==> src/rtl/fifo_pkg.sv <==
// Shared types and defaults for the byte-FIFO drain path (word packer and idle timer).
package fifo_pkg;

  localparam int DATA_W_DEF         = 8;
  localparam int BYTES_PER_WORD_DEF = 4;
  localparam int TIMEOUT_DEF        = 16;

  // FILL: popping bytes and collecting them into the word register.
  // HOLD: word presented on the output port, waiting for the sink.
  typedef enum logic {
    FILL = 1'b0,
    HOLD = 1'b1
  } state_e;

  // Low-order mask with n ones, n in 0..8 (byte-enable for a partial word).
  function automatic logic [7:0] lane_mask(input logic [3:0] n);
    logic [8:0] m;
    m = (9'd1 << n) - 9'd1;
    return m[7:0];
  endfunction

endpackage

==> src/rtl/fifo_idle_timer.sv <==
// Idle cycle counter: counts consecutive enabled cycles and pulses expire on the
// TIMEOUT-th one. Any clear, or a cycle without enable, restarts the count.
module fifo_idle_timer #(
  parameter int TIMEOUT = 16,
  parameter int CW      = $clog2(TIMEOUT + 1)
) (
  input  logic clk,
  input  logic reset,
  input  logic clear,
  input  logic enable,
  output logic expire
);

  logic [CW-1:0] count_q;

  // Count idle cycles, saturating at TIMEOUT so the counter never wraps.
  always_ff @(posedge clk) begin
    if (!reset) begin
      count_q <= '0;
    end else if (clear || !enable) begin
      count_q <= '0;
    end else if (count_q != CW'(TIMEOUT)) begin
      count_q <= count_q + CW'(1);
    end
  end

  // Expire during the TIMEOUT-th consecutive idle cycle so the owner acts on that edge.
  always_comb begin
    expire = enable && !clear && (count_q == CW'(TIMEOUT - 1));
  end

endmodule

==> src/rtl/fifo_word_packer.sv <==
// Drain stage for the byte FIFO: pops bytes, packs them little-endian into a word
// and presents the word on a valid/ready port. A partial word is flushed with a
// byte-enable mask after the FIFO has stayed empty for TIMEOUT idle cycles.
//
// Output handshake: out_valid is raised only in HOLD and stays high, with
// out_data/out_keep unchanged, until the cycle where out_valid && out_ready; that
// edge transfers the word. out_ready may toggle freely and never affects out_valid
// combinationally.
module fifo_word_packer
  import fifo_pkg::*;
#(
  parameter int DATA_W         = DATA_W_DEF,
  parameter int BYTES_PER_WORD = BYTES_PER_WORD_DEF,
  parameter int TIMEOUT        = TIMEOUT_DEF
) (
  input  logic                             clk,
  input  logic                             reset,
  input  logic                             empty,
  output logic                             read_req,
  input  logic [DATA_W-1:0]                read_data,
  output logic                             out_valid,
  input  logic                             out_ready,
  output logic [DATA_W*BYTES_PER_WORD-1:0] out_data,
  output logic [BYTES_PER_WORD-1:0]        out_keep,
  output state_e                           dbg_state
);

  localparam int LW = $clog2(BYTES_PER_WORD);
  localparam int CW = LW + 1;
  localparam logic [CW-1:0] FULL = CW'(BYTES_PER_WORD);

  state_e                           state_q, state_d;
  logic [CW-1:0]                    count_q;
  logic                             in_flight_q;
  logic [DATA_W*BYTES_PER_WORD-1:0] data_q;
  logic [BYTES_PER_WORD-1:0]        keep_q;

  logic [CW-1:0]             issued;
  logic                      capture;
  logic                      capture_last;
  logic                      handshake;
  logic                      idle_en;
  logic                      idle_clr;
  logic                      expire;
  logic [BYTES_PER_WORD-1:0] flush_keep;

  // Derived control: pop gating, capture strobes and idle-timer conditions.
  always_comb begin
    issued       = count_q + {{(CW-1){1'b0}}, in_flight_q};
    capture      = in_flight_q;
    capture_last = in_flight_q && (count_q == FULL - CW'(1));
    handshake    = (state_q == HOLD) && out_ready;
    // Timer only runs on a genuinely stalled partial word; an empty word never flushes.
    idle_en      = (state_q == FILL) && (count_q != '0) && (count_q < FULL)
                   && !in_flight_q && empty;
    idle_clr     = read_req || in_flight_q;
    flush_keep   = BYTES_PER_WORD'(lane_mask(4'(count_q)));
  end

  fifo_idle_timer #(
    .TIMEOUT (TIMEOUT)
  ) u_idle_timer (
    .clk    (clk),
    .reset  (reset),
    .clear  (idle_clr),
    .enable (idle_en),
    .expire (expire)
  );

  // FSM state register.
  always_ff @(posedge clk) begin
    if (!reset) begin
      state_q <= FILL;
    end else begin
      state_q <= state_d;
    end
  end

  // Next state and combinational outputs; a final capture wins over a timeout.
  always_comb begin
    state_d   = state_q;
    read_req  = 1'b0;
    out_valid = 1'b0;
    case (state_q)
      FILL: begin
        // Pops are limited so captured plus in-flight bytes never exceed one word.
        read_req = !empty && (issued < FULL);
        if (capture_last) begin
          state_d = HOLD;
        end else if (expire) begin
          state_d = HOLD;
        end
      end
      HOLD: begin
        out_valid = 1'b1;
        if (out_ready) begin
          state_d = FILL;
        end
      end
      default: begin
        state_d = FILL;
      end
    endcase
  end

  // Byte collection: in-flight tracking, lane capture, keep mask and word clear.
  always_ff @(posedge clk) begin
    if (!reset) begin
      in_flight_q <= 1'b0;
      count_q     <= '0;
      data_q      <= '0;
      keep_q      <= '0;
    end else begin
      // FIFO read data is valid exactly one cycle after the pop.
      in_flight_q <= read_req;
      if (handshake) begin
        count_q <= '0;
        data_q  <= '0;
        keep_q  <= '0;
      end else if (capture) begin
        for (int i = 0; i < BYTES_PER_WORD; i++) begin
          if (count_q[LW-1:0] == LW'(i)) begin
            data_q[i*DATA_W +: DATA_W] <= read_data;
          end
        end
        count_q <= count_q + CW'(1);
        if (capture_last) begin
          keep_q <= '1;
        end
      end else if (expire) begin
        // Unfilled lanes are already zero from the previous word clear.
        keep_q <= flush_keep;
      end
    end
  end

  // Registered word, mask and state straight to the ports.
  always_comb begin
    out_data  = data_q;
    out_keep  = keep_q;
    dbg_state = state_q;
  end

endmodule

==> config.mk <==
export PLATFORM = asap7
export DESIGN_NAME = fifo_word_packer
export DESIGN_NICKNAME = d
export VERILOG_FILES = /design/src/rtl/fifo_pkg.sv /design/src/rtl/fifo_idle_timer.sv /design/src/rtl/fifo_word_packer.sv
export SDC_FILE = /design/constraint.sdc
export NUM_CORES = 1
export LEC_CHECK = 0
export BUFFER_PORTS_ARGS = -buffer_cell BUFx2_ASAP7_75t_R
export CAP_MARGIN = 20
export CORE_ASPECT_RATIO = 0.9
export CORE_MARGIN = 1
export CORE_UTILIZATION = 45
export CORNER = BC
export CTS_BUF_LIST = BUFx16f_ASAP7_75t_R
export CTS_CLUSTER_SIZE = 10
export DETAILED_ROUTE_END_ITERATION = 8
export GPL_TIMING_DRIVEN = 0
export MAX_ROUTING_LAYER = M5
export PLACE_DENSITY = 0.7
export SYNTH_ARGS = -nofsm -noshare
export SYNTH_HDL_FRONTEND = slang
export SYNTH_HIERARCHICAL = 1
export SYNTH_MINIMUM_KEEP_SIZE = 0
export SYNTH_SLANG_ARGS = --single-unit
==> constraint.sdc <==
# times in ps, capacitances in fF
create_clock -name clk -period 392 [get_ports clk]
set_input_delay 58.8 -clock clk [delete_from_list [all_inputs] [get_ports clk]]
set_output_delay 58.8 -clock clk [all_outputs]
set_load 0.5 [all_outputs]
# After elaboration in Yosys (flattened, before gate mapping)
# Index checks and enable logic that the tools add are counted.
# op_classes
n_addsub	4
magnitude_cmp	2
eq_ne	7
shifts	1
mux	9
bitwise	2
reduce_logical	25
# ops
cell	count
$mux 4	3
$reduce_and 2->1	5
$logic_and 1x1->1	9
$lt 3x3->1 const B	2
$add 5x1->5 const B	1
$eq 5x4->1 const B	1
$mux 1	5
$ne 5x5->1 const B	1
$eq 2x2->1 const B	2
$logic_not 1->1	4
$reduce_or 2->1	2
$shl 1x3->4 const A	1
$sub 4x1->4 const B	1
$add 3x1->3	1
$add 3x1->3 const B	1
$eq 3x2->1 const B	1
$reduce_bool 3->1	1
$eq 2x1->1 const B	1
$logic_not 2->1	1
$logic_or 1x1->1	2
$ne 2x1->1 const B	1
$not 1->1	2
$pmux 1 s2	1
$reduce_bool 2->1	1
# word_totals
regBits	46
inputBits	12
out_inout_bits	39
word_cells	59

# Longest topological paths before layout
# Gate-level depths: netlist of the first run.
# depth
depth_word	11
depth_mapped	8
mapped_depth_nobuf	8

# Cells and area by module
# Netlist of the first run, hierarchy kept.
# modules_own_cells
mod	instances	cells_per_inst	area_per_inst_um2
fifo_word_packer	1	189	24.742
fifo_idle_timer	1	24	3.397

# Worst setup path before layout of the first run
# Ideal clock, no wire load.
# synth_path
kind	register -> register
from	reg, netlist name count_q[0]
to	reg keep_q[2] (netlist: out_keep[2])
setup_time_ps	12.4
arrival_ps	200.8
required_time_ps	379.6
path_slack_ps	178.8
stages_incl_launch_ff	9
n_path_buf	2
path_cell_list	DFFHQNx1 BUFx6f NAND2x1 BUFx2 AND5x1 AND5x2 AND3x1 OA21x2 AOI211x1
# synth_rtl
element	line_no	rtl
end signal, assigned	fifo_word_packer.sv:132	keep_q <= flush_keep;
end, declared	fifo_word_packer.sv:36	logic [BYTES_PER_WORD-1:0] keep_q;

==> impl_metrics.toml, run 1 <==
[global_route]
grt_pass1_vias = 1889
grt_use_total_pct = 9.36
grt_pass1_wl_um = 907
grt_remaining_overflow = 0
grt_max_degree = 14

[timing]
final.min_clock_period_ps = 240
fmax_mhz = 4160
period_share_pct = 61.3
fin_tns_setup_ps = 0
skew_ps = 2.26
setup_violations = 0
relSlewSlack_pct = 82.8
hold_viol = 0
setup_slack_ps = 152
rsz0062_at_grt = "no"
worst_pin_slew_ps = 55.2
final_max_slew_viol_count = 0

[clock_network]
path_clk_slew_ps = 10
clk_path_buf_depth = 2
post-cts-setup-buffers = 0
cts_tree = "done"
cts_num_sinks = 46
clk_latency_ps = 32
cts_resized = 0
cts_root_buffer = "BUFx16f"
cts.htree.levels = 2
cts_buffers = 5
hold_buffers = 0

[placed_design]
io_buffers = 50
placedCellCount = 317
globalplace.congestion = 0.545
dp_hpwl_um = 397
dp_slack_ps = 169

[route]
wl_m2_um = 239
drt_iter0_markers = 65
drc_errors = 0
wl_m3_um = 229
drt_first_pass_iters = 2
wl_m4_um = 41
dr_total_vias = 2024
drtAntennaViolNets = 0
wirelength_um = 540
dr.max_layer_used = "M5"
viasPerCell = 6.23
wl_per_cell_um = 1.66

[worst_setup_path]
r2r-end = "out_keep[2]"
rrSetupSlack_ps = 173
crit_fanout = 10
crit_start = "count_q[0]"
worstSetupPathType = "reg2out"
crit_arrival_ps = 181
crit_path_end_kind = "primary output"
crit_end = "read_req"
rr_startpoint = "count_q[0]"
cp.required_ps = 333
startpoint_type = "flip-flop"
rr_worst_depth = 8

[logic_synthesis]
synthesis.nets = 225
avgSynthCellArea_um2 = 0.132
synth_cell_type_count = 25
netlist_instances = 213
synth.top_cell.area_share_pct = 47.7
synth.ff_latch_count = 46
netlist_area_um2 = 28.1
seq_area_frac_synth_pct = 47.7
yosys-top-cells-area = "DFFHQNx1 (48%), OA211x2 (14%), INVx1 (7.5%)"
yosysWarningCount = 33
synth_largest_area_cell = "DFFHQNx1"

[finish]
layout_common_cells = "BUFx2 (60), INVx1 (49), DFFHQNx1 (46)"
final_nets = 282
final-instance-count-excl-fill = 325
drive_gt1_share_pct = 42.8
insertedDiodeCount = 0
fillerInstances = 357
layout_commonest_cell = "BUFx2"
area_growth_pct = 24.8

[power]
irDropWorstVdd_mv = 3.88
power_density_nw_per_um2 = 11700
leakagePower_nw = 22.8

[die]
die_h_um = 9.50
die_x_um = 10.3
core_um2 = 60.2
io_pins = 51
die_area_um2 = 98.2
start_util_pct = 46.7
rows = 27

[flow_run]
maxCapViolCount = 0

[min_path]
hp-class = "reg2reg"

[outcome]
status = "finished clean"
-- area by class of cell --
type | instances | area, um^2 | area share [%]
inverter | 49 | 2.16 | 6.14
buffer | 12 | 1.02 | 2.91
tap | 54 | 1.57 | 4.48
clock inverter | 3 | 0.160 | 0.457
sequential | 46 | 13.4 | 38.2
clock buffer | 5 | 1.60 | 4.57
multi-input combinational | 106 | 11.5 | 32.9
timing repair buffer | 50 | 3.65 | 10.4
-- report_power, final --
| part | switching [mW] | internal (mW) |
|---|---|---|
| Sequential | 0.00193 | 0.185 |
| Clock | 0.0690 | 0.118 |
| Combinational | 0.0186 | 0.0177 |
| Total | 0.0895 | 0.321 |
-- sequential cells by signal, summed over array words and instances, names as in the netlist --
| register | flops |
|---|---|
| u_idle_timer/count_q | 5 |
| capture | 1 |
| dbg_state | 1 |
| out_data | 32 |
| out_keep | 4 |
| count_q | 3 |
-- cell usage after synthesis --
master / instances
AOI211x1: 2
XNOR2x1: 1
OA211x2: 33
NOR2x1: 5
AOI221x1: 2
BUFx2: 10
OA22x2: 1
INVx2: 1
BUFx6f: 2
AND2x2: 3
OR2x2: 1
AND2x4: 1
AND3x1: 8
AND5x1: 1
AND5x2: 1
DFFHQNx1: 46
XOR2x2: 3
INVx1: 48
OR4x1: 10
OA21x2: 2
NAND2x1: 11
OR3x2: 1
OAI21x1: 2
OR3x1: 9
AO21x1: 9
-- critical path: stages (launching register included) --
cell and delay (ps):
DFFHQNx1 37, BUFx6f 17, OR3x1 24, BUFx6f 19, XNOR2x1 21, AND2x2 18, BUFx2 12
-- metrics by stage --
stage | util [%] | power [mW] | area (um^2) | hold slack (ps)
6_report | 58.3 | 0.411 | 35.1 | 39.7
3_3_place_gp | 55.4 | 0.228 | 33.4 | 38.9
5_1_grt | 58.3 | 0.419 | 35.1 | 41.2
2_1_floorplan | - | 0.216 | 28.1 | 37.7
4_1_cts | 58.3 | 0.413 | 35.1 | 39.7
3_5_place_dp | 55.4 | 0.228 | 33.4 | 39.4
-- layer usage --
layer | up-vias | track usage (%)
M7 | - | -
M6 | 0 | -
M5 | 0 | 3.27
M4 | 32 | 2.91
M3 | 94 | 12.5
M2 | 1074 | 16.7
M1 | 824 | -
-- worst min-delay path by stage --
stage                     cells past startpoint   startpoint  slack (ps)          end
final                                         1  out_keep[0]          40  out_keep[0]
after global routing                          1  out_keep[1]          41  out_keep[1]
after CTS                                     1  out_keep[1]          40  out_keep[1]
after detailed placement                      1  out_keep[0]          39  out_keep[0]
after global placement                        1  out_keep[1]          39  out_keep[1]
after floorplan                               1  out_keep[0]          38  out_keep[0]
-- cells by family after synthesis --
logic type	Yosys count	synth area share, %
buffers and inverters	61	11.3
AOI/OAI and AO/OA	51	21.2
and+or+nand+nor	51	17.5
DFF	46	47.7
xor gates and xnor gates	4	2.33
(Power assumes the default switching activity.)
==> run 2: changes to the inputs <==
--- a/config.mk
+++ b/config.mk
@@ -16,7 +16,7 @@
 export DETAILED_ROUTE_END_ITERATION = 8
 export GPL_TIMING_DRIVEN = 0
 export MAX_ROUTING_LAYER = M5
-export PLACE_DENSITY = 0.7
+export PLACE_DENSITY = 0.72
 export SYNTH_ARGS = -nofsm -noshare
 export SYNTH_HDL_FRONTEND = slang
 export SYNTH_HIERARCHICAL = 1
==> constraint.sdc (replaced) <==
# times in ps, capacitances in fF
create_clock -name clk -period 200 [get_ports clk]
set_input_delay 30 -clock clk [delete_from_list [all_inputs] [get_ports clk]]
set_output_delay 30 -clock clk [all_outputs]
set_load 0.5 [all_outputs]
==> run 2 against run 1 <==
  * Critical path depth fell by 1
  * First-iteration DRC count down 6.2%
  * Cell count grew 1.8%
  * Worst setup slack worse by 150 ps
  * Die area is the same
  * Largest power group is now clock
  * Highest routed layer unchanged
==> impl_metrics.toml, run 2 (synthesized netlist as in run 1, its figures left out) <==
[clock_network]
cts_tree = "done"
clk_path_buf_depth = 2
cts_num_sinks = 46
cts_buffers = 5
cts.htree.levels = 2
cts_root_buffer = "BUFx16f"
clk_latency_ps = 33
path_clk_slew_ps = 11

[timing]
fin_tns_setup_ps = 0
period_share_pct = 98.7
skew_ps = 2.95
fmax_mhz = 5070
worst_pin_slew_ps = 55.8
hold_viol = 0
setup_slack_ps = 2.68
final_max_slew_viol_count = 0
setup_violations = 0
relSlewSlack_pct = 82.6
holdWs_ps = 14.0
final.min_clock_period_ps = 197
rsz0062_at_grt = "no"

[worst_setup_path]
crit_path_end_kind = "primary output"
crit_arrival_ps = 167
crit_fanout = 6
cp.required_ps = 170
startpoint_type = "flip-flop"
worstSetupPathType = "reg2out"

[route]
drt_first_pass_iters = 3
drt_iter0_markers = 61
wirelength_um = 549
drc_errors = 0
wl_m2_um = 250
drtAntennaViolNets = 0
wl_m4_um = 34
wl_m3_um = 233
wl_per_cell_um = 1.66
dr_total_vias = 1992
viasPerCell = 6.02

[finish]
drive_gt1_share_pct = 46.6
area_growth_pct = 29.0
layout_commonest_cell = "BUFx2"
final-instance-count-excl-fill = 331
multiInputGateArea_um2 = 11.9
insertedDiodeCount = 0
final_nets = 288
seqCellArea_um2 = 13.4
fillerInstances = 324
largest_reg_flops = 32
layout_common_cells = "BUFx2 (58), INVx1 (47), DFFHQNx1 (45)"

[die]
io_pins = 51
die_x_um = 10.3
rows = 27
die_h_um = 9.50
die_area_um2 = 98.2
core_um2 = 60.2
start_util_pct = 46.7

[global_route]
grt_max_degree = 15
grt_pass1_vias = 1876
grt_pass1_wl_um = 882
grt_remaining_overflow = 0
grt_use_total_pct = 9.02

[placed_design]
dp_hpwl_um = 406
placedCellCount = 317
dp_slack_ps = -6.00
io_buffers = 50
globalplace.congestion = 0.542

[power]
power_density_nw_per_um2 = 23700
irDropWorstVdd_mv = 9.63
leakagePower_nw = 24.0
total_power_mw = 0.860

[min_path]
hp-class = "in2reg"

[outcome]
status = "finished clean"

[flow_run]
maxCapViolCount = 0
-- run 2: per-stage QoR --
step / instance area [um^2] / util [%]
floorplan: 28.5 / -
global placement: 33.7 / 56.0
detailed placement: 33.7 / 56.0
CTS: 35.8 / 59.4
global route: 36.3 / 60.3
finish: 36.3 / 60.3
-- run 2: where the power goes --
group          leakage (nW)  internal [mW]  switching, mW
Combinational          14.4         0.0392         0.0382
Clock                  2.02          0.276          0.140
Sequential             7.60          0.363        0.00395
-- run 2: final timing paths --
check                            startpoint           to  slack (ps)  depth (start not counted)
worst max-delay path             count_q[0]     read_req           3                          5
worst min-delay path                  reset      capture          14                          2
worst max register to register    dbg_state  out_keep[1]           9                          8
worst min register to register  out_keep[0]  out_keep[0]          39                          1
-- run 2: what timing repair did --
action,CTS,global route
resized for setup,0,4
setup buffers,1,7
hold buffers,0,0
setup endpoints to repair,6,5
pin swaps,1,3
-- run 2: layout make-up --
| class | count | share of cell area [%] |
|---|---|---|
| plain buffers | 10 | 2.25 |
| clock buffers | 6 | 5.30 |
| clock inverters | 2 | 0.321 |
| inverters | 49 | 5.99 |
| multi-input cells | 106 | 32.8 |
| flip-flops and latches | 46 | 37.0 |
| well taps | 54 | 4.34 |
| repair buffers | 58 | 12.0 |
-- run 2: critical path: stages, from the launching register on --
cell and delay (ps):
DFFHQNx1 37, BUFx6f 17, OR3x2 29, XNOR2x1 20
AND2x2 18, BUFx2 12
-- run 2: layer usage --
metal  up-vias  GRT usage [%]  share of wire [%]
M7           -              -                  0
M6           0              -                  0
M5           0           3.05                5.5
M4          30           2.06                6.2
M3         100           12.4                 42
M2        1025           16.5                 46
M1         837              -                  -
==> run 3: changes to the inputs <==
--- a/config.mk
+++ b/config.mk
@@ -9,14 +9,14 @@
 export CAP_MARGIN = 20
 export CORE_ASPECT_RATIO = 0.9
 export CORE_MARGIN = 1
-export CORE_UTILIZATION = 45
+export CORE_UTILIZATION = 54
 export CORNER = BC
 export CTS_BUF_LIST = BUFx16f_ASAP7_75t_R
 export CTS_CLUSTER_SIZE = 10
 export DETAILED_ROUTE_END_ITERATION = 8
 export GPL_TIMING_DRIVEN = 0
 export MAX_ROUTING_LAYER = M5
-export PLACE_DENSITY = 0.72
+export PLACE_DENSITY = 0.81
 export SYNTH_ARGS = -nofsm -noshare
 export SYNTH_HDL_FRONTEND = slang
 export SYNTH_HIERARCHICAL = 1
==> constraint.sdc (replaced) <==
# times in ps, capacitances in fF
create_clock -name clk -period 222 [get_ports clk]
set_input_delay 44.4 -clock clk [delete_from_list [all_inputs] [get_ports clk]]
set_output_delay 44.4 -clock clk [all_outputs]
set_load 0.5 [all_outputs]
==> run 3 against run 2 <==
  * Critical path depth grew 1
  * Worst hold slack gained 14 ps
  * Die area shrank 13%
==> impl_metrics.toml, run 3 (synthesized netlist as in run 1, its figures left out) <==
[finish]
drive_gt1_share_pct = 43.8
layout_commonest_cell = "BUFx2"
insertedDiodeCount = 0
layout_common_cells = "BUFx2 (59), INVx1 (48), DFFHQNx1 (46)"
final_nets = 286
area_growth_pct = 25.5
final-instance-count-excl-fill = 324
largest_reg_flops = 32

[die]
die_h_um = 8.85
io_pins = 51
start_util_pct = 55.1
die_x_um = 9.61
rows = 25
die_area_um2 = 85.0
core_um2 = 51.0

[timing]
relSlewSlack_pct = 83.2
skew_ps = 1.62
setup_slack_ps = 6.62
final.min_clock_period_ps = 215
rsz0062_at_grt = "no"
worst_pin_slew_ps = 53.9
setup_violations = 0
fmax_mhz = 4640
hold_viol = 0
period_share_pct = 97.0
final_max_slew_viol_count = 0

[placed_design]
dp_slack_ps = -0.296
placedCellCount = 313
io_buffers = 50
globalplace.congestion = 0.539
dp_hpwl_um = 389

[outcome]
status = "finished clean"

[clock_network]
cts_root_buffer = "BUFx16f"
cts_tree = "done"
cts.htree.levels = 2
path_clk_slew_ps = 8
clk_path_buf_depth = 2
cts_num_sinks = 46
cts_buffers = 5
clk_latency_ps = 31

[worst_setup_path]
crit_fanout = 7
cpMostUsedCell = "BUFx6f"
slowest_stage = "DFFHQNx1"
worstSetupPathType = "reg2out"
startpoint_type = "flip-flop"
crit_arrival_ps = 171
rr_worst_depth = 8
cp_cell_sequence = "BUFx6f, OR3x1, BUFx6f, XNOR2x1, AND2x2, BUFx2"
max_stage_delay_ps = 36
crit_path_end_kind = "primary output"
cp.required_ps = 178

[route]
wl_per_cell_um = 1.65
drtAntennaViolNets = 0
drt_iter0_markers = 57
viasPerCell = 6.18
drc_errors = 0
drt_first_pass_iters = 4
wirelength_um = 534
dr_total_vias = 2002

[power]
power_density_nw_per_um2 = 20500
irDropWorstVdd_mv = 5.79
leakagePower_nw = 23.4
pwr-share-seq_pct = 45.8
p_sw_share_pct = 21.5
combPwrFrac_pct = 9.0
internal_power_mw = 0.567
p_clk_share_pct = 45.2
switchingPower_mw = 0.155

[global_route]
grt_max_degree = 14
grt_use_total_pct = 10.6
grt_pass1_wl_um = 860
grt_pass1_vias = 1914
grt_remaining_overflow = 0

[flow_run]
maxCapViolCount = 0

[min_path]
min_path_cells = 2
hp-class = "in2reg"
-- run 3: changes by cell type in the layout (fill, tap and decap cells not counted), sizes merged --
cell | previous run | this run
BUF | 74 | 71
-- run 3: timing repair --
action | 4_1_cts | 5_1_grt
setup buffers | 1 | 3
cloned | 0 | 0
resized for setup | 0 | 1
hold buffers | 0 | 0
endpoints found under the setup margin | 1 | 2
-- run 3: worst paths after layout --
kind | startpoint | to | slack [ps]
hold reg to reg | out_keep[0] | out_keep[0] | 40
setup reg to reg | count_q[0] | out_keep[2] | 7
setup / recovery | count_q[0] | read_req | 7
hold / removal | reset | capture | 28
-- run 3: cell type report --
| class | count | area (um^2) |
|---|---|---|
| buffer | 12 | 1.04 |
| clock buffer | 5 | 1.60 |
| clock inverter | 2 | 0.117 |
| fill | 263 | 15.7 |
| inverter | 49 | 2.16 |
| multi-input combinational | 106 | 11.5 |
| sequential | 46 | 13.4 |
| tap | 50 | 1.46 |
| timing repair buffer | 54 | 3.99 |
-- run 3: routing by layer --
metal / global-route usage [%] / part of all wire, % / vias to the layer above / wire, um
M7: - / 0 / - / 0
M6: - / 0 / 0 / 0
M5: 4.03 / 6.0 / 0 / 32
M4: 3.23 / 11 / 33 / 58
M3: 14.7 / 44 / 125 / 236
M2: 18.0 / 38 / 1012 / 205
M1: - / - / 832 / -
-- run 3: per-stage QoR --
stage / utilization [%] / power [mW] / hold slack (ps) / instance area, um^2 / TNS (ps)
3_3_place_gp: 65.1 / 0.402 / 39.0 / 33.2 / 0
5_1_grt: 69.2 / 0.736 / 28.2 / 35.3 / 0
2_1_floorplan: - / 0.381 / 37.7 / 28.1 / 0
3_5_place_dp: 65.1 / 0.403 / 39.4 / 33.2 / -0.296
4_1_cts: 68.7 / 0.724 / 27.8 / 35.1 / 0
6_report: 69.2 / 0.722 / 28.4 / 35.3 / 0
-- run 3: worst max-delay path, delay by kind of cell (launching register included) --
family                 cells  cell delay, ps
XOR/XNOR                   1              16
buffers and inverters      3              45
flip-flops                 1              36
AND/OR/NAND/NOR            2              41
-- run 3: power by group through the flow --
stage	Combinational, mW	Sequential (mW)	Clock [mW]
finish	0.0648	0.331	0.326
global route	0.0679	0.331	0.337
CTS	0.0643	0.331	0.328
detailed placement	0.0639	0.339	0
global placement	0.0635	0.339	0
floorplan	0.0430	0.338	0
